This run uses the IHP SG13G2 PDK with a modified .lib file. The gates' delay, capacitance and power values were changed, so the results differ from those of the original IHP SG13G2. The other PDK files (.lef, .gds, wire RC) are unchanged.

===== src/rtl/serial_adder.sv =====
// Bit-serial WIDTH-bit adder: one full-adder slice built from two half adders,
// iterated LSB-first with a carry flop, behind a start/busy/done handshake.

module half_adder (
  input  logic a,
  input  logic b,
  output logic Sum,
  output logic Carry
);

  assign Sum   = a ^ b;
  assign Carry = a & b;

endmodule

module serial_adder #(
  parameter int unsigned WIDTH = 32
) (
  input  logic             clk,
  input  logic             rst,
  input  logic             start,
  input  logic [WIDTH-1:0] A,
  input  logic [WIDTH-1:0] B,
  input  logic             Cin,
  output logic             busy,
  output logic             done,
  output logic [WIDTH-1:0] Sum,
  output logic             Cout,
  output logic             V
);

  localparam int unsigned CW = (WIDTH > 1) ? $clog2(WIDTH) : 1;
  localparam logic [CW-1:0] LastCnt = CW'(WIDTH - 1);
  localparam logic [CW-1:0] PenCnt  = CW'(WIDTH - 2);

  typedef enum logic [1:0] {StIdle, StRun, StDone} state_e;

  state_e state_q, state_d;

  logic [WIDTH-1:0] ra, rb, rs;
  logic [WIDTH-1:0] rs_d;
  logic [CW-1:0]    cnt;
  logic             c;
  logic             cmsb;
  logic             accept;

  logic ha0_sum, ha0_carry, ha1_sum, ha1_carry;
  logic s, co;

  half_adder u_ha0 (
    .a     (ra[0]),
    .b     (rb[0]),
    .Sum   (ha0_sum),
    .Carry (ha0_carry)
  );

  half_adder u_ha1 (
    .a     (ha0_sum),
    .b     (c),
    .Sum   (ha1_sum),
    .Carry (ha1_carry)
  );

  assign s  = ha1_sum;
  assign co = ha0_carry | ha1_carry;

  // New result bit enters at the MSB; after WIDTH shifts bit 0 lands at rs[0].
  assign rs_d = WIDTH'({s, rs} >> 1);

  always_comb begin
    state_d = state_q;
    accept  = 1'b0;
    busy    = 1'b0;
    done    = 1'b0;
    unique case (state_q)
      StIdle: begin
        if (start) begin
          accept  = 1'b1;
          state_d = StRun;
        end
      end
      StRun: begin
        busy = 1'b1;
        if (cnt == LastCnt) begin
          state_d = StDone;
        end
      end
      StDone: begin
        done = 1'b1;
        if (start) begin
          accept  = 1'b1;
          state_d = StRun;
        end else begin
          state_d = StIdle;
        end
      end
      default: state_d = StIdle;
    endcase
  end

  always_ff @(posedge clk or posedge rst) begin
    if (rst) begin
      state_q <= StIdle;
      ra      <= '0;
      rb      <= '0;
      rs      <= '0;
      cnt     <= '0;
      c       <= 1'b0;
      cmsb    <= 1'b0;
      Sum     <= '0;
      Cout    <= 1'b0;
      V       <= 1'b0;
    end else begin
      state_q <= state_d;
      if (accept) begin
        ra  <= A;
        rb  <= B;
        c   <= Cin;
        cnt <= '0;
        rs  <= '0;
      end else if (state_q == StRun) begin
        ra  <= ra >> 1;
        rb  <= rb >> 1;
        rs  <= rs_d;
        c   <= co;
        cnt <= cnt + CW'(1);
        // Carry out of bit WIDTH-2 is the carry into the MSB.
        if (cnt == PenCnt) begin
          cmsb <= co;
        end
        if (cnt == LastCnt) begin
          Sum  <= rs_d;
          Cout <= co;
          V    <= cmsb ^ co;
        end
      end
    end
  end

endmodule


===== config.mk =====
export PLATFORM = ihp-sg13g2
export DESIGN_NAME = serial_adder
export DESIGN_NICKNAME = d
export VERILOG_FILES = /design/src/rtl/serial_adder.sv
export SDC_FILE = /design/constraint.sdc
export NUM_CORES = 1
export LEC_CHECK = 0
export BUFFER_PORTS_ARGS = -buffer_cell sg13g2_buf_2
export CELL_PAD_IN_SITES_DETAIL_PLACEMENT = 1
export CELL_PAD_IN_SITES_GLOBAL_PLACEMENT = 1
export CORE_AREA = 20 20 181 184
export DETAILED_ROUTE_END_ITERATION = 7
export DIE_AREA = 0 0 201 204
export GPL_ROUTABILITY_DRIVEN = 0
export LIB_FILES = /design/modified/sg13g2_stdcell_typ_1p20V_25C.lib
export MAX_ROUTING_LAYER = Metal4
export PLACE_DENSITY_LB_ADDON = 0.08
export SYNTH_ARGS = -nofsm -noshare
export SYNTH_HDL_FRONTEND = slang
export SYNTH_HIERARCHICAL = 1
export SYNTH_SLANG_ARGS = --single-unit

===== constraint.sdc =====
create_clock -name clk -period 2.1 [get_ports clk]
set_input_delay 0.21 -clock clk [delete_from_list [all_inputs] [get_ports clk]]
set_output_delay 0.21 -clock clk [all_outputs]
set_load 0.02 [all_outputs]

===== ihp-sg13g2_excerpts/config.mk =====
# Some lines of ihp-sg13g2/config.mk
# The design's config.mk overrides what is set with ?=.
export DONT_USE_CELLS += \
sg13g2_lgcp_1 \
sg13g2_sighold \
sg13g2_slgcp_1 \
sg13g2_dfrbp_2
export MIN_ROUTING_LAYER    ?= Metal2
export MAX_ROUTING_LAYER    ?= Metal5

===== ihp-sg13g2_excerpts/tech.lef =====
# Some lines of ihp-sg13g2/lef/sg13g2_tech.lef
LAYER Metal1
  TYPE ROUTING ;
  DIRECTION HORIZONTAL ;
  PITCH 0.42 ;
  WIDTH 0.16 ;
END Metal1
LAYER Metal2
  TYPE ROUTING ;
  DIRECTION VERTICAL ;
  PITCH 0.48 ;
  WIDTH 0.20 ;
END Metal2
LAYER Metal3
  TYPE ROUTING ;
  DIRECTION HORIZONTAL ;
  PITCH 0.42 ;
  WIDTH 0.20 ;
END Metal3
LAYER Metal4
  TYPE ROUTING ;
  DIRECTION VERTICAL ;
  PITCH 0.48 ;
  WIDTH 0.20 ;
END Metal4
LAYER Metal5
  TYPE ROUTING ;
  DIRECTION HORIZONTAL ;
  PITCH 0.42 ;
  WIDTH 0.20 ;
END Metal5
# Some lines of ihp-sg13g2/lef/sg13g2_stdcell.lef
SITE CoreSite
  CLASS CORE ;
  SIZE 0.48 BY 3.78 ;
END CoreSite

===== ihp-sg13g2_excerpts/setRC.tcl =====
# Some lines of ihp-sg13g2/setRC.tcl
# kohm/um and pF/um, for estimates until the routed wires are extracted.
set_layer_rc -layer Metal2 -resistance 2.53519E-03 -capacitance 1.69121E-04
set_layer_rc -layer Metal3 -resistance 1.54329E-03 -capacitance 1.82832E-04
set_layer_rc -layer Metal4 -resistance 6.31424E-04 -capacitance 1.66454E-04
set_layer_rc -layer Metal5 -resistance 6.84051E-04 -capacitance 8.57431E-05
set_wire_rc -signal -resistance 2.07259E-03 -capacitance 1.73072E-04
set_wire_rc -clock -resistance 2.48603E-03 -capacitance 1.44812E-04

===== ihp-sg13g2_excerpts/modified/cells.lib =====
/* modified .lib: these are not the original PDK's values */
/* Excerpt of the modified library that the flow read. It holds, for a selection of cell families,
   the type with the most instances after synthesis of run 1. Some cells of the worst setup path
   after layout of run 1 are included. Some of that path's arcs have their delay table, with only
   the index points near the path's slews and loads. Further tables are examples, with their first
   few index points only. Everything else is left out. */
/* /design/modified/sg13g2_stdcell_typ_1p20V_25C.lib (modified) */
library (sg13g2_stdcell_typ_1p20V_25C) {
  delay_model : table_lookup;
  capacitive_load_unit (1,pf);
  leakage_power_unit : "1pW";
  time_unit : "1ns";
  voltage_unit : "1V";
  nom_voltage : 1.2;
  power_lut_template (POWER_7x7ds1) {
    variable_1 : input_transition_time;
    variable_2 : total_output_net_capacitance;
  }
  lu_table_template (TIMING_DELAY_7x7ds1) {
    variable_1 : input_net_transition;
    variable_2 : total_output_net_capacitance;
  }
  power_lut_template (passive_POWER_7x1ds1) {
    variable_1 : input_transition_time;
  }
  cell (sg13g2_a22oi_1) {
    area : 10.8486;
    cell_leakage_power : 62.4893;
    pin (Y) {
      direction : "output";
      function : "!((A1*A2)+(B1*B2))";
      timing () {
        related_pin : "A1";
        timing_sense : negative_unate;
        timing_type : combinational;
        cell_rise (TIMING_DELAY_7x7ds1) {
          index_1 ("0.0186, 0.0966");
          index_2 ("0.001, 0.0234");
          values ( \
            "0.0362305, 0.124318", \
            "0.0549588, 0.146634" \
          );
        }
      }
      internal_power () {
        related_pin : "B2";
        rise_power (POWER_7x7ds1) {
          index_1 ("0.0186, 0.0966");
          index_2 ("0.001, 0.0234, 0.039");
          values ( \
            "0.0015775, 0.00172646, 0.00171927", \
            "0.00141607, 0.00158862, 0.00162545" \
          );
        }
      }
    }
    pin (A1) {
      direction : "input";
      capacitance : 0.00356915;
    }
    pin (A2) {
      direction : "input";
      capacitance : 0.00356004;
    }
    pin (B1) {
      direction : "input";
      capacitance : 0.00349355;
    }
    pin (B2) {
      direction : "input";
      capacitance : 0.0034677;
    }
  }
  cell (sg13g2_and2_1) {
    area : 9.072;
    cell_leakage_power : 74.3094;
    pin (X) {
      direction : "output";
      function : "(A*B)";
      timing () {
        related_pin : "A";
        timing_sense : positive_unate;
        timing_type : combinational;
        cell_rise (TIMING_DELAY_7x7ds1) {
          index_1 ("0.0186, 0.0966, 0.174");
          index_2 ("0.001, 0.0234, 0.039");
          values ( \
            "0.0457453, 0.0932066, 0.123362", \
            "0.0679562, 0.116089, 0.146192", \
            "0.0825316, 0.131235, 0.161493" \
          );
        }
      }
    }
    pin (A) {
      direction : "input";
      capacitance : 0.00223745;
    }
    pin (B) {
      direction : "input";
      capacitance : 0.00223179;
    }
  }
  cell (sg13g2_buf_2) {
    area : 9.072;
    pin (X) {
      direction : "output";
      function : "A";
      timing () {
        related_pin : "A";
        timing_sense : positive_unate;
        timing_type : combinational;
        cell_rise (TIMING_DELAY_7x7ds1) {
          index_1 ("0.174, 0.3294, 0.6408");
          index_2 ("0.001, 0.0468");
          values ( \
            "0.115378, 0.18662", \
            "0.149736, 0.225123", \
            "0.196918, 0.281994" \
          );
        }
      }
    }
    pin (A) {
      direction : "input";
      capacitance : 0.00269784;
    }
  }
  cell (sg13g2_buf_8) {
    area : 23.5872;
    cell_leakage_power : 415.614;
    pin (X) {
      direction : "output";
      function : "A";
    }
    pin (A) {
      direction : "input";
      capacitance : 0.00882275;
    }
  }
  cell (sg13g2_dfrbpq_1) {
    area : 48.9888;
    cell_leakage_power : 301.204;
    pin (Q) {
      direction : "output";
      function : "IQ";
      timing () {
        related_pin : "CLK";
        timing_sense : non_unate;
        timing_type : rising_edge;
        cell_fall (TIMING_DELAY_7x7ds1) {
          index_1 ("0.0186, 0.0966");
          index_2 ("0.001, 0.0234");
          values ( \
            "0.151199, 0.204936", \
            "0.188056, 0.241916" \
          );
        }
      }
    }
    pin (CLK) {
      direction : "input";
      capacitance : 0.00271429;
      internal_power () {
        rise_power (passive_POWER_7x1ds1) {
          index_1 ("0.0186, 0.0966, 0.174");
          values ( \
            "0.0055234, 0.00533025, 0.00534345" \
          );
        }
      }
    }
    pin (D) {
      direction : "input";
      capacitance : 0.00139123;
    }
    pin (RESET_B) {
      direction : "input";
      capacitance : 0.00498493;
    }
    ff (IQ,IQN) {
      clear : "RESET_B'";
      clocked_on : "CLK";
      next_state : "D";
    }
  }
  cell (sg13g2_inv_1) {
    area : 5.4432;
    cell_leakage_power : 47.8824;
    pin (Y) {
      direction : "output";
      function : "!(A)";
    }
    pin (A) {
      direction : "input";
      capacitance : 0.00329757;
    }
  }
  cell (sg13g2_inv_2) {
    area : 7.2576;
    pin (Y) {
      direction : "output";
      function : "!(A)";
      timing () {
        related_pin : "A";
        timing_sense : negative_unate;
        timing_type : combinational;
        cell_rise (TIMING_DELAY_7x7ds1) {
          index_1 ("0.0966, 0.174");
          index_2 ("0.001, 0.0468");
          values ( \
            "0.0228912, 0.0861669", \
            "0.028102, 0.108871" \
          );
        }
      }
    }
    pin (A) {
      direction : "input";
      capacitance : 0.00652611;
    }
  }
  cell (sg13g2_mux2_1) {
    area : 18.144;
    cell_leakage_power : 206.925;
    pin (X) {
      direction : "output";
      function : "(!S*A0)+(S*A1)";
      timing () {
        related_pin : "A0";
        timing_sense : positive_unate;
        timing_type : combinational;
        cell_rise (TIMING_DELAY_7x7ds1) {
          index_1 ("0.0186, 0.0966");
          index_2 ("0.001, 0.0234, 0.039");
          values ( \
            "0.0505456, 0.0957274, 0.124127", \
            "0.0732667, 0.118661, 0.147123" \
          );
        }
      }
    }
    pin (A0) {
      direction : "input";
      capacitance : 0.00291958;
    }
    pin (A1) {
      direction : "input";
      capacitance : 0.00302884;
    }
    pin (S) {
      direction : "input";
      capacitance : 0.00530283;
    }
  }
  cell (sg13g2_nand2_1) {
    area : 7.2576;
    cell_leakage_power : 34.9356;
    pin (Y) {
      direction : "output";
      function : "!(A*B)";
    }
    pin (A) {
      direction : "input";
      capacitance : 0.00343426;
    }
    pin (B) {
      direction : "input";
      capacitance : 0.00354396;
    }
  }
  cell (sg13g2_nand2b_2) {
    area : 14.5152;
    pin (Y) {
      direction : "output";
      function : "!(!A_N*B)";
      timing () {
        related_pin : "A_N";
        timing_sense : positive_unate;
        timing_type : combinational;
        cell_fall (TIMING_DELAY_7x7ds1) {
          index_1 ("0.0186, 0.0966");
          index_2 ("0.001, 0.0468");
          values ( \
            "0.0715816, 0.159998", \
            "0.104029, 0.192636" \
          );
        }
      }
    }
    pin (A_N) {
      direction : "input";
      capacitance : 0.00261762;
    }
    pin (B) {
      direction : "input";
      capacitance : 0.00668264;
    }
  }
  cell (sg13g2_nor2_1) {
    area : 7.2576;
    cell_leakage_power : 48.9249;
    pin (Y) {
      direction : "output";
      function : "!(A+B)";
      timing () {
        related_pin : "A";
        timing_sense : negative_unate;
        timing_type : combinational;
        cell_rise (TIMING_DELAY_7x7ds1) {
          index_1 ("0.0186, 0.0966");
          index_2 ("0.001, 0.0234");
          values ( \
            "0.0264272, 0.108938", \
            "0.0413347, 0.128545" \
          );
        }
      }
    }
    pin (A) {
      direction : "input";
      capacitance : 0.00316231;
    }
    pin (B) {
      direction : "input";
      capacitance : 0.00303582;
    }
  }
  cell (sg13g2_o21ai_1) {
    area : 9.072;
    cell_leakage_power : 116.509;
    pin (Y) {
      direction : "output";
      function : "!((A1+A2)*B1)";
      timing () {
        related_pin : "A1";
        timing_sense : negative_unate;
        timing_type : combinational;
        cell_rise (TIMING_DELAY_7x7ds1) {
          index_1 ("0.0186, 0.0966, 0.174");
          index_2 ("0.001, 0.0234");
          values ( \
            "0.0528048, 0.176665", \
            "0.0753252, 0.202265", \
            "0.0899684, 0.224174" \
          );
        }
      }
      internal_power () {
        related_pin : "B1";
        rise_power (POWER_7x7ds1) {
          index_1 ("0.0186, 0.0966");
          index_2 ("0.001, 0.0234");
          values ( \
            "0.00086307, 0.0011248", \
            "0.00078491, 0.00100451" \
          );
        }
      }
    }
    pin (A1) {
      direction : "input";
      capacitance : 0.00350641;
    }
    pin (A2) {
      direction : "input";
      capacitance : 0.00347422;
    }
    pin (B1) {
      direction : "input";
      capacitance : 0.00333802;
    }
  }
  cell (sg13g2_or2_1) {
    area : 9.072;
    cell_leakage_power : 58.5964;
    pin (X) {
      direction : "output";
      function : "(A+B)";
      timing () {
        related_pin : "A";
        timing_sense : positive_unate;
        timing_type : combinational;
        cell_rise (TIMING_DELAY_7x7ds1) {
          index_1 ("0.0186, 0.0966, 0.174");
          index_2 ("0.001, 0.0234");
          values ( \
            "0.0326927, 0.0709578", \
            "0.0542476, 0.0928162", \
            "0.0681483, 0.107221" \
          );
        }
      }
    }
    pin (A) {
      direction : "input";
      capacitance : 0.00251812;
    }
    pin (B) {
      direction : "input";
      capacitance : 0.00234306;
    }
  }
  cell (sg13g2_xor2_1) {
    area : 14.5152;
    cell_leakage_power : 94.2567;
    pin (X) {
      direction : "output";
      function : "(A^B)";
      timing () {
        related_pin : "A";
        timing_sense : non_unate;
        timing_type : combinational;
        cell_rise (TIMING_DELAY_7x7ds1) {
          index_1 ("0.0186, 0.0966");
          index_2 ("0.001, 0.0234, 0.039");
          values ( \
            "0.038172, 0.123934, 0.182671", \
            "0.0567707, 0.145449, 0.204378" \
          );
        }
      }
    }
    pin (A) {
      direction : "input";
      capacitance : 0.00654961;
    }
    pin (B) {
      direction : "input";
      capacitance : 0.0058546;
    }
  }
}

# results with the modified .lib
-- The excerpt's cells in the synthesized netlist of run 1
- instances and area (cell type ; number ; total area (um^2)):
    dfrbpq_1 ; 138 ; 6760.5
    inv_1 ; 84 ; 457.2
    o21ai_1 ; 83 ; 753.0
    a22oi_1 ; 63 ; 683.5
    mux2_1 ; 32 ; 580.6
    nand2_1 ; 19 ; 137.9
    nor2_1 ; 18 ; 130.6
    buf_8 ; 11 ; 259.5
    buf_2 ; 10 ; 90.7
    xor2_1 ; 3 ; 43.5
    and2_1 ; 2 ; 18.1
    or2_1 ; 2 ; 18.1
    nand2b_2 ; 1 ; 14.5
    inv_2 ; 1 ; 7.3
    types not in the excerpt (18) ; 49 ; 749.3
    all cells ; 516 ; 10704.4

-- Cell delays on the worst setup path of the routed design of run 1
Extracted parasitics: loads include the wires, and delays are computed at the effective capacitance, not at the whole load.
- path type: register -> output
- launch clock arrival: 0.3723 ns
- arcs (cell type ; timing arc ; transitions ; wire delay to the input (ns) ; input transition (ns) ; load (pF) ; cell delay (ns) ; arrival at the output (ns)):
    dfrbpq_1 ; CLK -> Q ; rise -> fall ; 0.0000 ; 0.0244 ; 0.0149 ; 0.1872 ; 0.5595
    nand2b_2 ; A_N -> Y ; fall -> fall ; 0.0003 ; 0.0528 ; 0.0340 ; 0.1494 ; 0.7092
    inv_2 ; A -> Y ; fall -> rise ; 0.0003 ; 0.1015 ; 0.0186 ; 0.0478 ; 0.7573
    buf_1 ; A -> X ; rise -> rise ; 0.0001 ; 0.0392 ; 0.0494 ; 0.1920 ; 0.9494
    buf_2 ; A -> X ; rise -> rise ; 0.0018 ; 0.2018 ; 0.0230 ; 0.1558 ; 1.1070
- arrival: 1.1074 ns
- data required time: 1.8900 ns
- setup slack: 0.7826 ns

# results with the modified .lib
==> results of run 1 <==
-- Yosys cell counts --
library cell,n
xor2_1,3
nor3_1,1
nand2_1,19
a21o_1,15
a21oi_1,1
or2_1,2
nand3b_1,1
nor2_2,1
nand2b_1,1
mux2_1,32
nand4_1,1
nor4_1,1
xnor2_1,1
mux2_2,6
nor3_2,1
dfrbpq_1,138
nand3_1,1
buf_2,10
inv_1,84
inv_2,1
o21ai_1,83
nand2b_2,1
a22oi_1,63
and2_1,2
buf_16,3
nor2_1,18
nand2_2,1
buf_8,11
or3_2,1
buf_1,1
buf_4,9
nor2b_1,3
-- how the worst max path moves through the flow --
stage,startpoint,to,cells after the start
5_1_grt,state_q[1]$_DFFE_PP0P_,busy,4
3_5_place_dp,start,rb[17]$_DFFE_PP0P_,7
3_3_place_gp,cnt[2]$_DFFE_PP0P_,Sum[22]$_DFFE_PP0P_,5
2_1_floorplan,rst,Cout$_DFFE_PP0P_,1
4_1_cts,state_q[1]$_DFFE_PP0P_,busy,4
6_report,state_q[1]$_DFFE_PP0P_,busy,4
-- state kept, by name, indices dropped and copies added (netlist names) --
name     cells
Cout         1
Sum         32
V            1
c            1
cmsb         1
cnt          5
ra          32
rb          32
rs          31
state_q      2
-- area by class of cell --
cell class                 count  share of cell area
clock buffer                  59              0.1186
inverter                      85             0.03453
multi-input combinational    259              0.2125
sequential                   138              0.5026
timing repair buffer         193              0.1318
-- report_power, final --
part | switching, mW | internal (mW)
clock network | 0.959 | 1.27
registers | 0.421 | 2.54
logic | 1.02 | 0.468
total | 2.40 | 4.27
-- kinds of logic after synthesis --
group / count (synthesis) / synth area share
AOI/OAI and AO/OA: 162 / 0.1528
xor gates and xnor gates: 4 / 0.005424
buffers and inverters: 119 / 0.1017
DFF: 138 / 0.6316
muxes: 38 / 0.06543
and+or+nand+nor: 55 / 0.04305
-- metal layers --
layer / routed length (microns) / vias to the layer above
Metal3: 9639 / 34
Metal5: 0 / -
Metal4: 197 / 0
Metal1: - / 2286
Metal2: 10850 / 1975
-- critical path: stages (launching register included) --
cell	delay [ns]
dfrbpq_1	0.19
nand2b_2	0.15
inv_2	0.05
buf_1	0.19
buf_2	0.16
-- what timing repair did --
action,4_1_cts,5_1_grt
hold buffers,8,12
hold endpoints to repair,8,12
setup endpoints to repair,0,0
gates resized for setup,0,0
-- per-stage QoR --
stage                     setup slack (ns)  hold slack, ns  power [mW]
after global routing                0.6464        0.004243       7.192
after detailed placement            0.8134          0.2629       4.471
after CTS                           0.7497       0.0002554       6.759
after global placement              0.8607          0.2619       4.392
final                               0.7826        0.007403       6.669
after floorplan                     0.1079          0.2522       3.965
==> impl_metrics.toml, run 1 <==
[finish]
final_common_cell = "dfrbpq_1"
multi_input_area_sq_um = 2858
nets = 794
seqCellArea_sq_um = 6760
final_cells = 734
synthToLayoutAreaGrowth_pct = 25.62
final_area_sq_um = 13450
layout_common_cells = "dfrbpq_1, buf_2, inv_1"
fin_util = 0.5269
drive_gt1_frac = 0.2398
fillCellCount = 1593
num_antenna_cells = 0

[sta]
max_freq_mhz = 759.0
tightest_slew_ns = 0.2307
setup_violations = 0
layout_min_cycle_time_ns = 1.317
slew_headroom = 0.9080
fin_skew_ns = 0.02044
tns_ns = 0
maxSlewViolCount = 0
drv_fanout = 1
fin_crit_sh = 0.6274
rsz0062_at_grt = "no"
hold_violations = 0

[detailed_routing]
drtIter0Drc = 149
vias_per_cell = 5.851
dr.pass1.iters = 4
via_count = 4295
drc_errors = 0
ant_nets = 0
routedWlPerCell_microns = 28.19
wirelength_microns = 20690

[clock_tree]
h-tree-depth = 5
cts-buffers-inserted = 49
clk_latency_ns = 0.37
cts_buffer_depth = 3
cts_tree = "built"
cts_root_buf = "buf_8"
cts.clk_slew.worst_paths_ns = 0.03
clkSinkCount = 138
postCtsSetupRepairBufs = 0

[grt]
grtUsagemetal2 = 0.1639
grt_max_degree = 17
track_usage = 0.09585
grt_pass1_vias = 4915
antenna_found_initial = 0
grt_util_metal3 = 0.1173
gr-usage-metal4 = 0.001063
globalRoute.busiestLayer = "Metal2"
grt_pass1_wl_microns = 32850
grt_overflow = 0

[critical_path]
r2r_slack_ns = 0.79
worstPathArrival_ns = 1.11
required_ns = 1.89
critPathKind = "reg2out"
worstRegToRegCells = 8
critical_path.reg2reg.endpoint = "rb[20]$_DFFE_PP0P_"
end_kind = "primary output"
startpoint_type = "flip-flop"
r2r-start = "state_q[1]$_DFFE_PP0P_"
cp_max_fo = 8

[synth]
syn_area_sq_um = 10710
synth_seq_cells = 138
avgSynthCellArea_sq_um = 20.75
syn_inst = 516
yosysSeqAreaShare = 0.6316
syn-num-nets = 584
yosys_warnings = 5
yosysTopAreaCell = "dfrbpq_1"
synth_top_cell_area_share = 0.6316
synthTopCellsByArea = "dfrbpq_1, o21ai_1, a22oi_1, mux2_1, inv_1"
synth_cell_types = 32

[outcome]
violations = "fanout limit"
run_status = "finished with violations"

[hold_path]
holdPathEnd = "rb[31]$_DFFE_PP0P_"
min_path_type = "in2reg"
hold-path-cell-count = 3
min-delay-start = "B[31]"

[place]
hpwl_microns = 15180
io_buffers = 103
dpl_cell_area_sq_um = 11530
placed_cells = 655

[power_and_ir_drop]
ir_worst_vdd_v = 0.004310
p_leak_nw = 542.8
power_density_nw_per_um2 = 495.8

[die]
fp.dieW_microns = 201
pin_count = 104
row_count = 42
fp.dieH_microns = 204
dieArea_sq_um = 41000
initial_core_util = 0.4194
core_area_sq_um = 25530
n_tap_cell = 0

[run]
drv_cap = 0
No activity file was read; power rests on OpenSTA's default activity.
==> run 2: changes to the inputs <==
--- a/config.mk
+++ b/config.mk
@@ -5,12 +5,13 @@
 export SDC_FILE = /design/constraint.sdc
 export NUM_CORES = 1
 export LEC_CHECK = 0
+export ABC_AREA = 1
 export BUFFER_PORTS_ARGS = -buffer_cell sg13g2_buf_2
 export CELL_PAD_IN_SITES_DETAIL_PLACEMENT = 1
 export CELL_PAD_IN_SITES_GLOBAL_PLACEMENT = 1
-export CORE_AREA = 20 20 181 184
+export CORE_AREA = 20 20 190 193
 export DETAILED_ROUTE_END_ITERATION = 7
-export DIE_AREA = 0 0 201 204
+export DIE_AREA = 0 0 210 213
 export GPL_ROUTABILITY_DRIVEN = 0
 export LIB_FILES = /design/modified/sg13g2_stdcell_typ_1p20V_25C.lib
 export MAX_ROUTING_LAYER = Metal4
==> constraint.sdc (replaced) <==
create_clock -name clk -period 1.2 [get_ports clk]
set_input_delay 0.12 -clock clk [delete_from_list [all_inputs] [get_ports clk]]
set_output_delay 0.12 -clock clk [all_outputs]
set_load 0.02 [all_outputs]
# results with the modified .lib
==> impl_metrics.toml, run 2 <==
[outcome]
run_status = "finished with violations"
violations = "fanout limit"

[power_and_ir_drop]
ir_worst_vdd_v = 0.01525
power_density_nw_per_um2 = 829.9
p_leak_nw = 605.7

[die]
fp.dieH_microns = 213
n_tap_cell = 0
dieArea_sq_um = 44730
pin_count = 104
fp.dieW_microns = 210
row_count = 45
core_area_sq_um = 28820
initial_core_util = 0.4026

[sta]
rsz0062_at_grt = "no"
tightest_slew_ns = 0.2196
setup_violations = 0
hold_violations = 0
tns_ns = 0
maxSlewViolCount = 0
max_freq_mhz = 909.8
slew_headroom = 0.9124
layout_min_cycle_time_ns = 1.099
drv_fanout = 1
layout_setup_ws_ns = 0.1009
fin_crit_sh = 0.9159
fin_skew_ns = 0.005275

[clock_tree]
cts-buffers-inserted = 49
cts_buffer_depth = 3
clkSinkCount = 138
cts.clk_slew.worst_paths_ns = 0.03
clk_latency_ns = 0.37
cts_root_buf = "buf_8"
h-tree-depth = 5
cts_tree = "built"

[critical_path]
startpoint_type = "flip-flop"
required_ns = 1.08
worstPathArrival_ns = 0.98
cp-startpoint = "state_q[0]$_DFFE_PP0P_"
critPathKind = "reg2out"
critical_path.reg2reg.endpoint = "rb[24]$_DFFE_PP0P_"
cp_max_fo = 7
r2r-start = "state_q[0]$_DFFE_PP0P_"
r2r_slack_ns = 0.12
end_kind = "primary output"
worstRegToRegCells = 8

[detailed_routing]
drtIter0Drc = 175
vias_per_cell = 5.593
via_count = 5235
routedWlPerCell_microns = 25.94
drc_errors = 0
ant_nets = 0
dr.pass1.iters = 4
wirelength_microns = 24280

[hold_path]
hold-path-cell-count = 2
holdPathEnd = "Sum[24]$_DFFE_PP0P_"
min_path_type = "reg2reg"
min-delay-start = "Sum[24]$_DFFE_PP0P_"

[synth]
synth_top_cell_area_share = 0.5827
yosys_warnings = 5
syn_area_sq_um = 11600
synthFlopType = "dfrbpq_1"
synth_cell_types = 23
yosys-top-cells-count = "inv_1, dfrbpq_1, a22oi_1, o21ai_1, nor2_1"
yosysTopAreaCell = "dfrbpq_1"
syn-num-nets = 732
avgSynthCellArea_sq_um = 17.48
yosysSeqAreaShare = 0.5827
synth_seq_cells = 138
yosysMostFrequentCell = "inv_1"
synthTopCellsByArea = "dfrbpq_1, a22oi_1, inv_1, o21ai_1, nor2_1"
syn_inst = 664

[run]
drv_cap = 0

[grt]
grt_pass1_vias = 5854
antenna_found_initial = 0
grt_max_degree = 17
grt_overflow = 0
track_usage = 0.1039
grt_pass1_wl_microns = 38660

[place]
hpwl_microns = 17420
dpl_cell_area_sq_um = 12310
place_ws_ns = 0.1261
io_buffers = 103

[finish]
final_common_cell = "inv_1"
reg.largest.list = "Sum x32, ra x32, rb x32"
layout_common_cells = "inv_1, dfrbpq_1, buf_2"
final_area_sq_um = 15080
num_antenna_cells = 0
synthToLayoutAreaGrowth_pct = 29.97
drive_gt1_frac = 0.2425
fin_util = 0.5233
nets = 996
[run 2: worst max path at each step]
stage | to | cells past startpoint
finish | busy | 6
global route | busy | 6
CTS | rs[23]$_DFFE_PP0P_ | 8
detailed placement | ra[11]$_DFFE_PP0P_ | 8
global placement | ra[0]$_DFFE_PP0P_ | 7
floorplan | Cout$_DFFE_PP0P_ | 1
[run 2: what timing repair did]
action | CTS | global route
setup buffers | 1 | 0
setup endpoints to repair | 1 | 46
resized for setup | 9 | 10
pin swaps | 1 | 0
hold buffers | 67 | 0
hold endpoints to repair | 66 | 0
[run 2: metal layers]
| metal | global-route usage | wire length (microns) | vias up |
|---|---|---|---|
| Metal1 | - | - | 2783 |
| Metal2 | 0.1934 | 13600 | 2406 |
| Metal3 | 0.1141 | 10390 | 46 |
| Metal4 | 0.0008039 | 284 | 0 |
| Metal5 | - | 0 | - |
[run 2: cell type report]
cell class	instances	area, sq um
inverter	160	909.0
multi-input combinational	323	3019
fill	1879	13740
timing repair buffer	256	2798
clock buffer	59	1595
sequential	138	6762
[run 2: through the flow]
stage | total power [mW] | hold slack [ns] | cells
after floorplan | 7.637 | 0.2126 | 664
after global placement | 8.302 | 0.2461 | 809
after detailed placement | 8.500 | 0.2496 | 809
after CTS | 12.62 | 0.2570 | 936
after global routing | 13.52 | 0.2598 | 936
final | 12.52 | 0.2544 | 936
[run 2: kinds of logic after synthesis]
kind of cell	Yosys count	share of synthesized area
XOR/XNOR	3	0.003754
flip-flops	138	0.5827
AO/OA/AOI/OAI	198	0.1695
AND/OR/NAND/NOR	122	0.08664
buffers and inverters	203	0.1573
[run 2: power breakdown]
part           internal (mW)  total [mW]  switching (mW)
combinational          0.931        3.37            2.44
clock                   2.22        3.92            1.70
sequential              4.44        5.23           0.793
total                   7.59        12.5            4.93
[run 2: critical path, stage by stage, from the launching register on]
cell      delay [ns]
dfrbpq_2        0.20
inv_2           0.03
nor2_2          0.06
buf_8           0.09
buf_8           0.07
buf_8           0.07
buf_4           0.09
==> run 3: changes to the inputs <==
--- a/config.mk
+++ b/config.mk
@@ -9,9 +9,10 @@
 export BUFFER_PORTS_ARGS = -buffer_cell sg13g2_buf_2
 export CELL_PAD_IN_SITES_DETAIL_PLACEMENT = 1
 export CELL_PAD_IN_SITES_GLOBAL_PLACEMENT = 1
-export CORE_AREA = 20 20 190 193
+export CORE_AREA = 20 20 188 191
+export CTS_BUF_LIST = sg13g2_buf_2 sg13g2_buf_4 sg13g2_buf_8
 export DETAILED_ROUTE_END_ITERATION = 7
-export DIE_AREA = 0 0 210 213
+export DIE_AREA = 0 0 208 211
 export GPL_ROUTABILITY_DRIVEN = 0
 export LIB_FILES = /design/modified/sg13g2_stdcell_typ_1p20V_25C.lib
 export MAX_ROUTING_LAYER = Metal4
# results with the modified .lib
==> impl_metrics.toml, run 3 (same netlist as run 2, synthesis figures left out) <==
[finish]
num_antenna_cells = 0
fin_util = 0.5239
reg.largest.list = "Sum x32, ra x32, rb x32"
final_area_sq_um = 14600
final_common_cell = "inv_1"
final_cells = 931
layout_common_cells = "inv_1, dfrbpq_1, buf_2"
nets = 991
synthToLayoutAreaGrowth_pct = 25.78
drive_gt1_frac = 0.2266
fillCellCount = 1843

[power_and_ir_drop]
power_density_nw_per_um2 = 800.4
seqPwrFrac = 0.446
clkPwrFrac = 0.272
combPwrFrac = 0.281
finalPower_mw = 11.68
p_switching_mw = 4.651
netSwitchingFraction = 0.3981
p_leak_nw = 577.3
ir_worst_vdd_v = 0.01225
intPower_mw = 7.031

[detailed_routing]
wirelength_microns = 23350
vias_per_cell = 5.548
routedWlPerCell_microns = 25.08
ant_nets = 0
via_count = 5165
drtIter0Drc = 189
drc_errors = 0
dr.pass1.iters = 4

[place]
dpl_cell_area_sq_um = 12330
hpwl_microns = 16900
place_ws_ns = 0.1301
placed_cells = 812
io_buffers = 103

[sta]
slew_headroom = 0.9015
drv_fanout = 1
hold_violations = 0
hold_ws_ns = 0.01781
fin_crit_sh = 0.9081
setup_violations = 0
max_freq_mhz = 917.7
tns_ns = 0
layout_min_cycle_time_ns = 1.090
rsz0062_at_grt = "no"
fin_skew_ns = 0.006792
tightest_slew_ns = 0.2469
layout_setup_ws_ns = 0.1103
maxSlewViolCount = 0

[die]
fp.dieW_microns = 208
pin_count = 104
fp.dieH_microns = 211
n_tap_cell = 0
row_count = 44
dieArea_sq_um = 43890
initial_core_util = 0.4165
core_area_sq_um = 27860

[critical_path]
worstPathArrival_ns = 0.97
critPathKind = "reg2out"
end_kind = "primary output"
startpoint_type = "flip-flop"
cpPeakStageDelay_ns = 0.19
required_ns = 1.08
path_cells = "inv_2, nor2_2, buf_8, buf_4, buf_4, buf_8"
crit_slowest_cell = "dfrbpq_2"
cp_max_fo = 8

[clock_tree]
cts_buffer_depth = 3
cts_root_buf = "buf_8"
cts_tree = "built"
cts-buffers-inserted = 49
clkSinkCount = 138
h-tree-depth = 5
cts.clk_slew.worst_paths_ns = 0.02
clk_latency_ns = 0.30

[grt]
grt_max_degree = 17
grt_pass1_wl_microns = 37580
grt_pass1_vias = 5821
antenna_found_initial = 0
track_usage = 0.1013
grt_overflow = 0

[outcome]
run_status = "finished with violations"
violations = "fanout limit"

[hold_path]
min_path_type = "in2reg"

[run]
drv_cap = 0
-- run 3: changes by cell type in the layout (fill, tap and decap cells not counted) --
cell | before | now
buf_1 | 53 | 71
buf_16 | 16 | 0
buf_2 | 137 | 121
buf_8 | 37 | 52
dlygate4sd3_1 | 67 | 60
buf_4 | 5 | 6
-- run 3: worst paths after layout --
path / slack (ns) / depth (start not counted) / startpoint / endpoint
hold / removal: 0.02 / 3 / B[1] / rb[1]$_DFFE_PP0P_
setup / recovery: 0.11 / 6 / state_q[0]$_DFFE_PP0P_ / busy
max in group asynchronous: 0.62 / 5 / rst / rs[24]$_DFFE_PP0P_
min in group asynchronous: 0.07 / 2 / rst / ra[2]$_DFFE_PP0P_
hold reg to reg: 0.25 / 2 / Sum[24]$_DFFE_PP0P_ / Sum[24]$_DFFE_PP0P_
setup reg to reg: 0.17 / 9 / state_q[0]$_DFFE_PP0P_ / Sum[15]$_DFFE_PP0P_
-- run 3: per-layer routing --
metal | share of wire | up-vias | global-route usage | wire length, microns
Metal1 | - | 2787 | - | -
Metal2 | 0.55 | 2339 | 0.1850 | 12950
Metal3 | 0.43 | 39 | 0.1154 | 10140
Metal4 | 0.011 | 0 | 0 | 249
Metal5 | 0 | - | - | 0
-- run 3: layout make-up --
| cell class | instances | area (sq um) | area share |
|---|---|---|---|
| flip-flops and latches | 138 | 6762 | 0.4633 |
| multi-input cells | 323 | 3019 | 0.2068 |
| repair buffers | 251 | 2660 | 0.1822 |
| clock buffers | 59 | 1246 | 0.08539 |
| inverters | 160 | 909.0 | 0.06227 |
-- run 3: critical path, delay by kind of cell (launching register included) --
kind          cells  cell delay (ns)
simple gates      1             0.06
buf+inv           5             0.42
flops             1             0.19
-- run 3: power groups by stage --
stage / logic [mW] / clock network [mW] / registers [mW]
5_1_grt: 3.81 / 3.52 / 5.39
6_report: 3.29 / 3.18 / 5.22
3_5_place_dp: 3.23 / 0 / 5.24
3_3_place_gp: 3.08 / 0 / 5.20
4_1_cts: 3.32 / 3.27 / 5.25
2_1_floorplan: 2.43 / 0 / 5.21
-- run 3: timing repair --
| action | in CTS | in global routing |
|---|---|---|
| setup buffers | 0 | 0 |
| endpoints found under the hold margin | 60 | 0 |
| setup endpoints to repair | 1 | 1 |
| resized for setup | 5 | 3 |
| hold buffers | 60 | 0 |
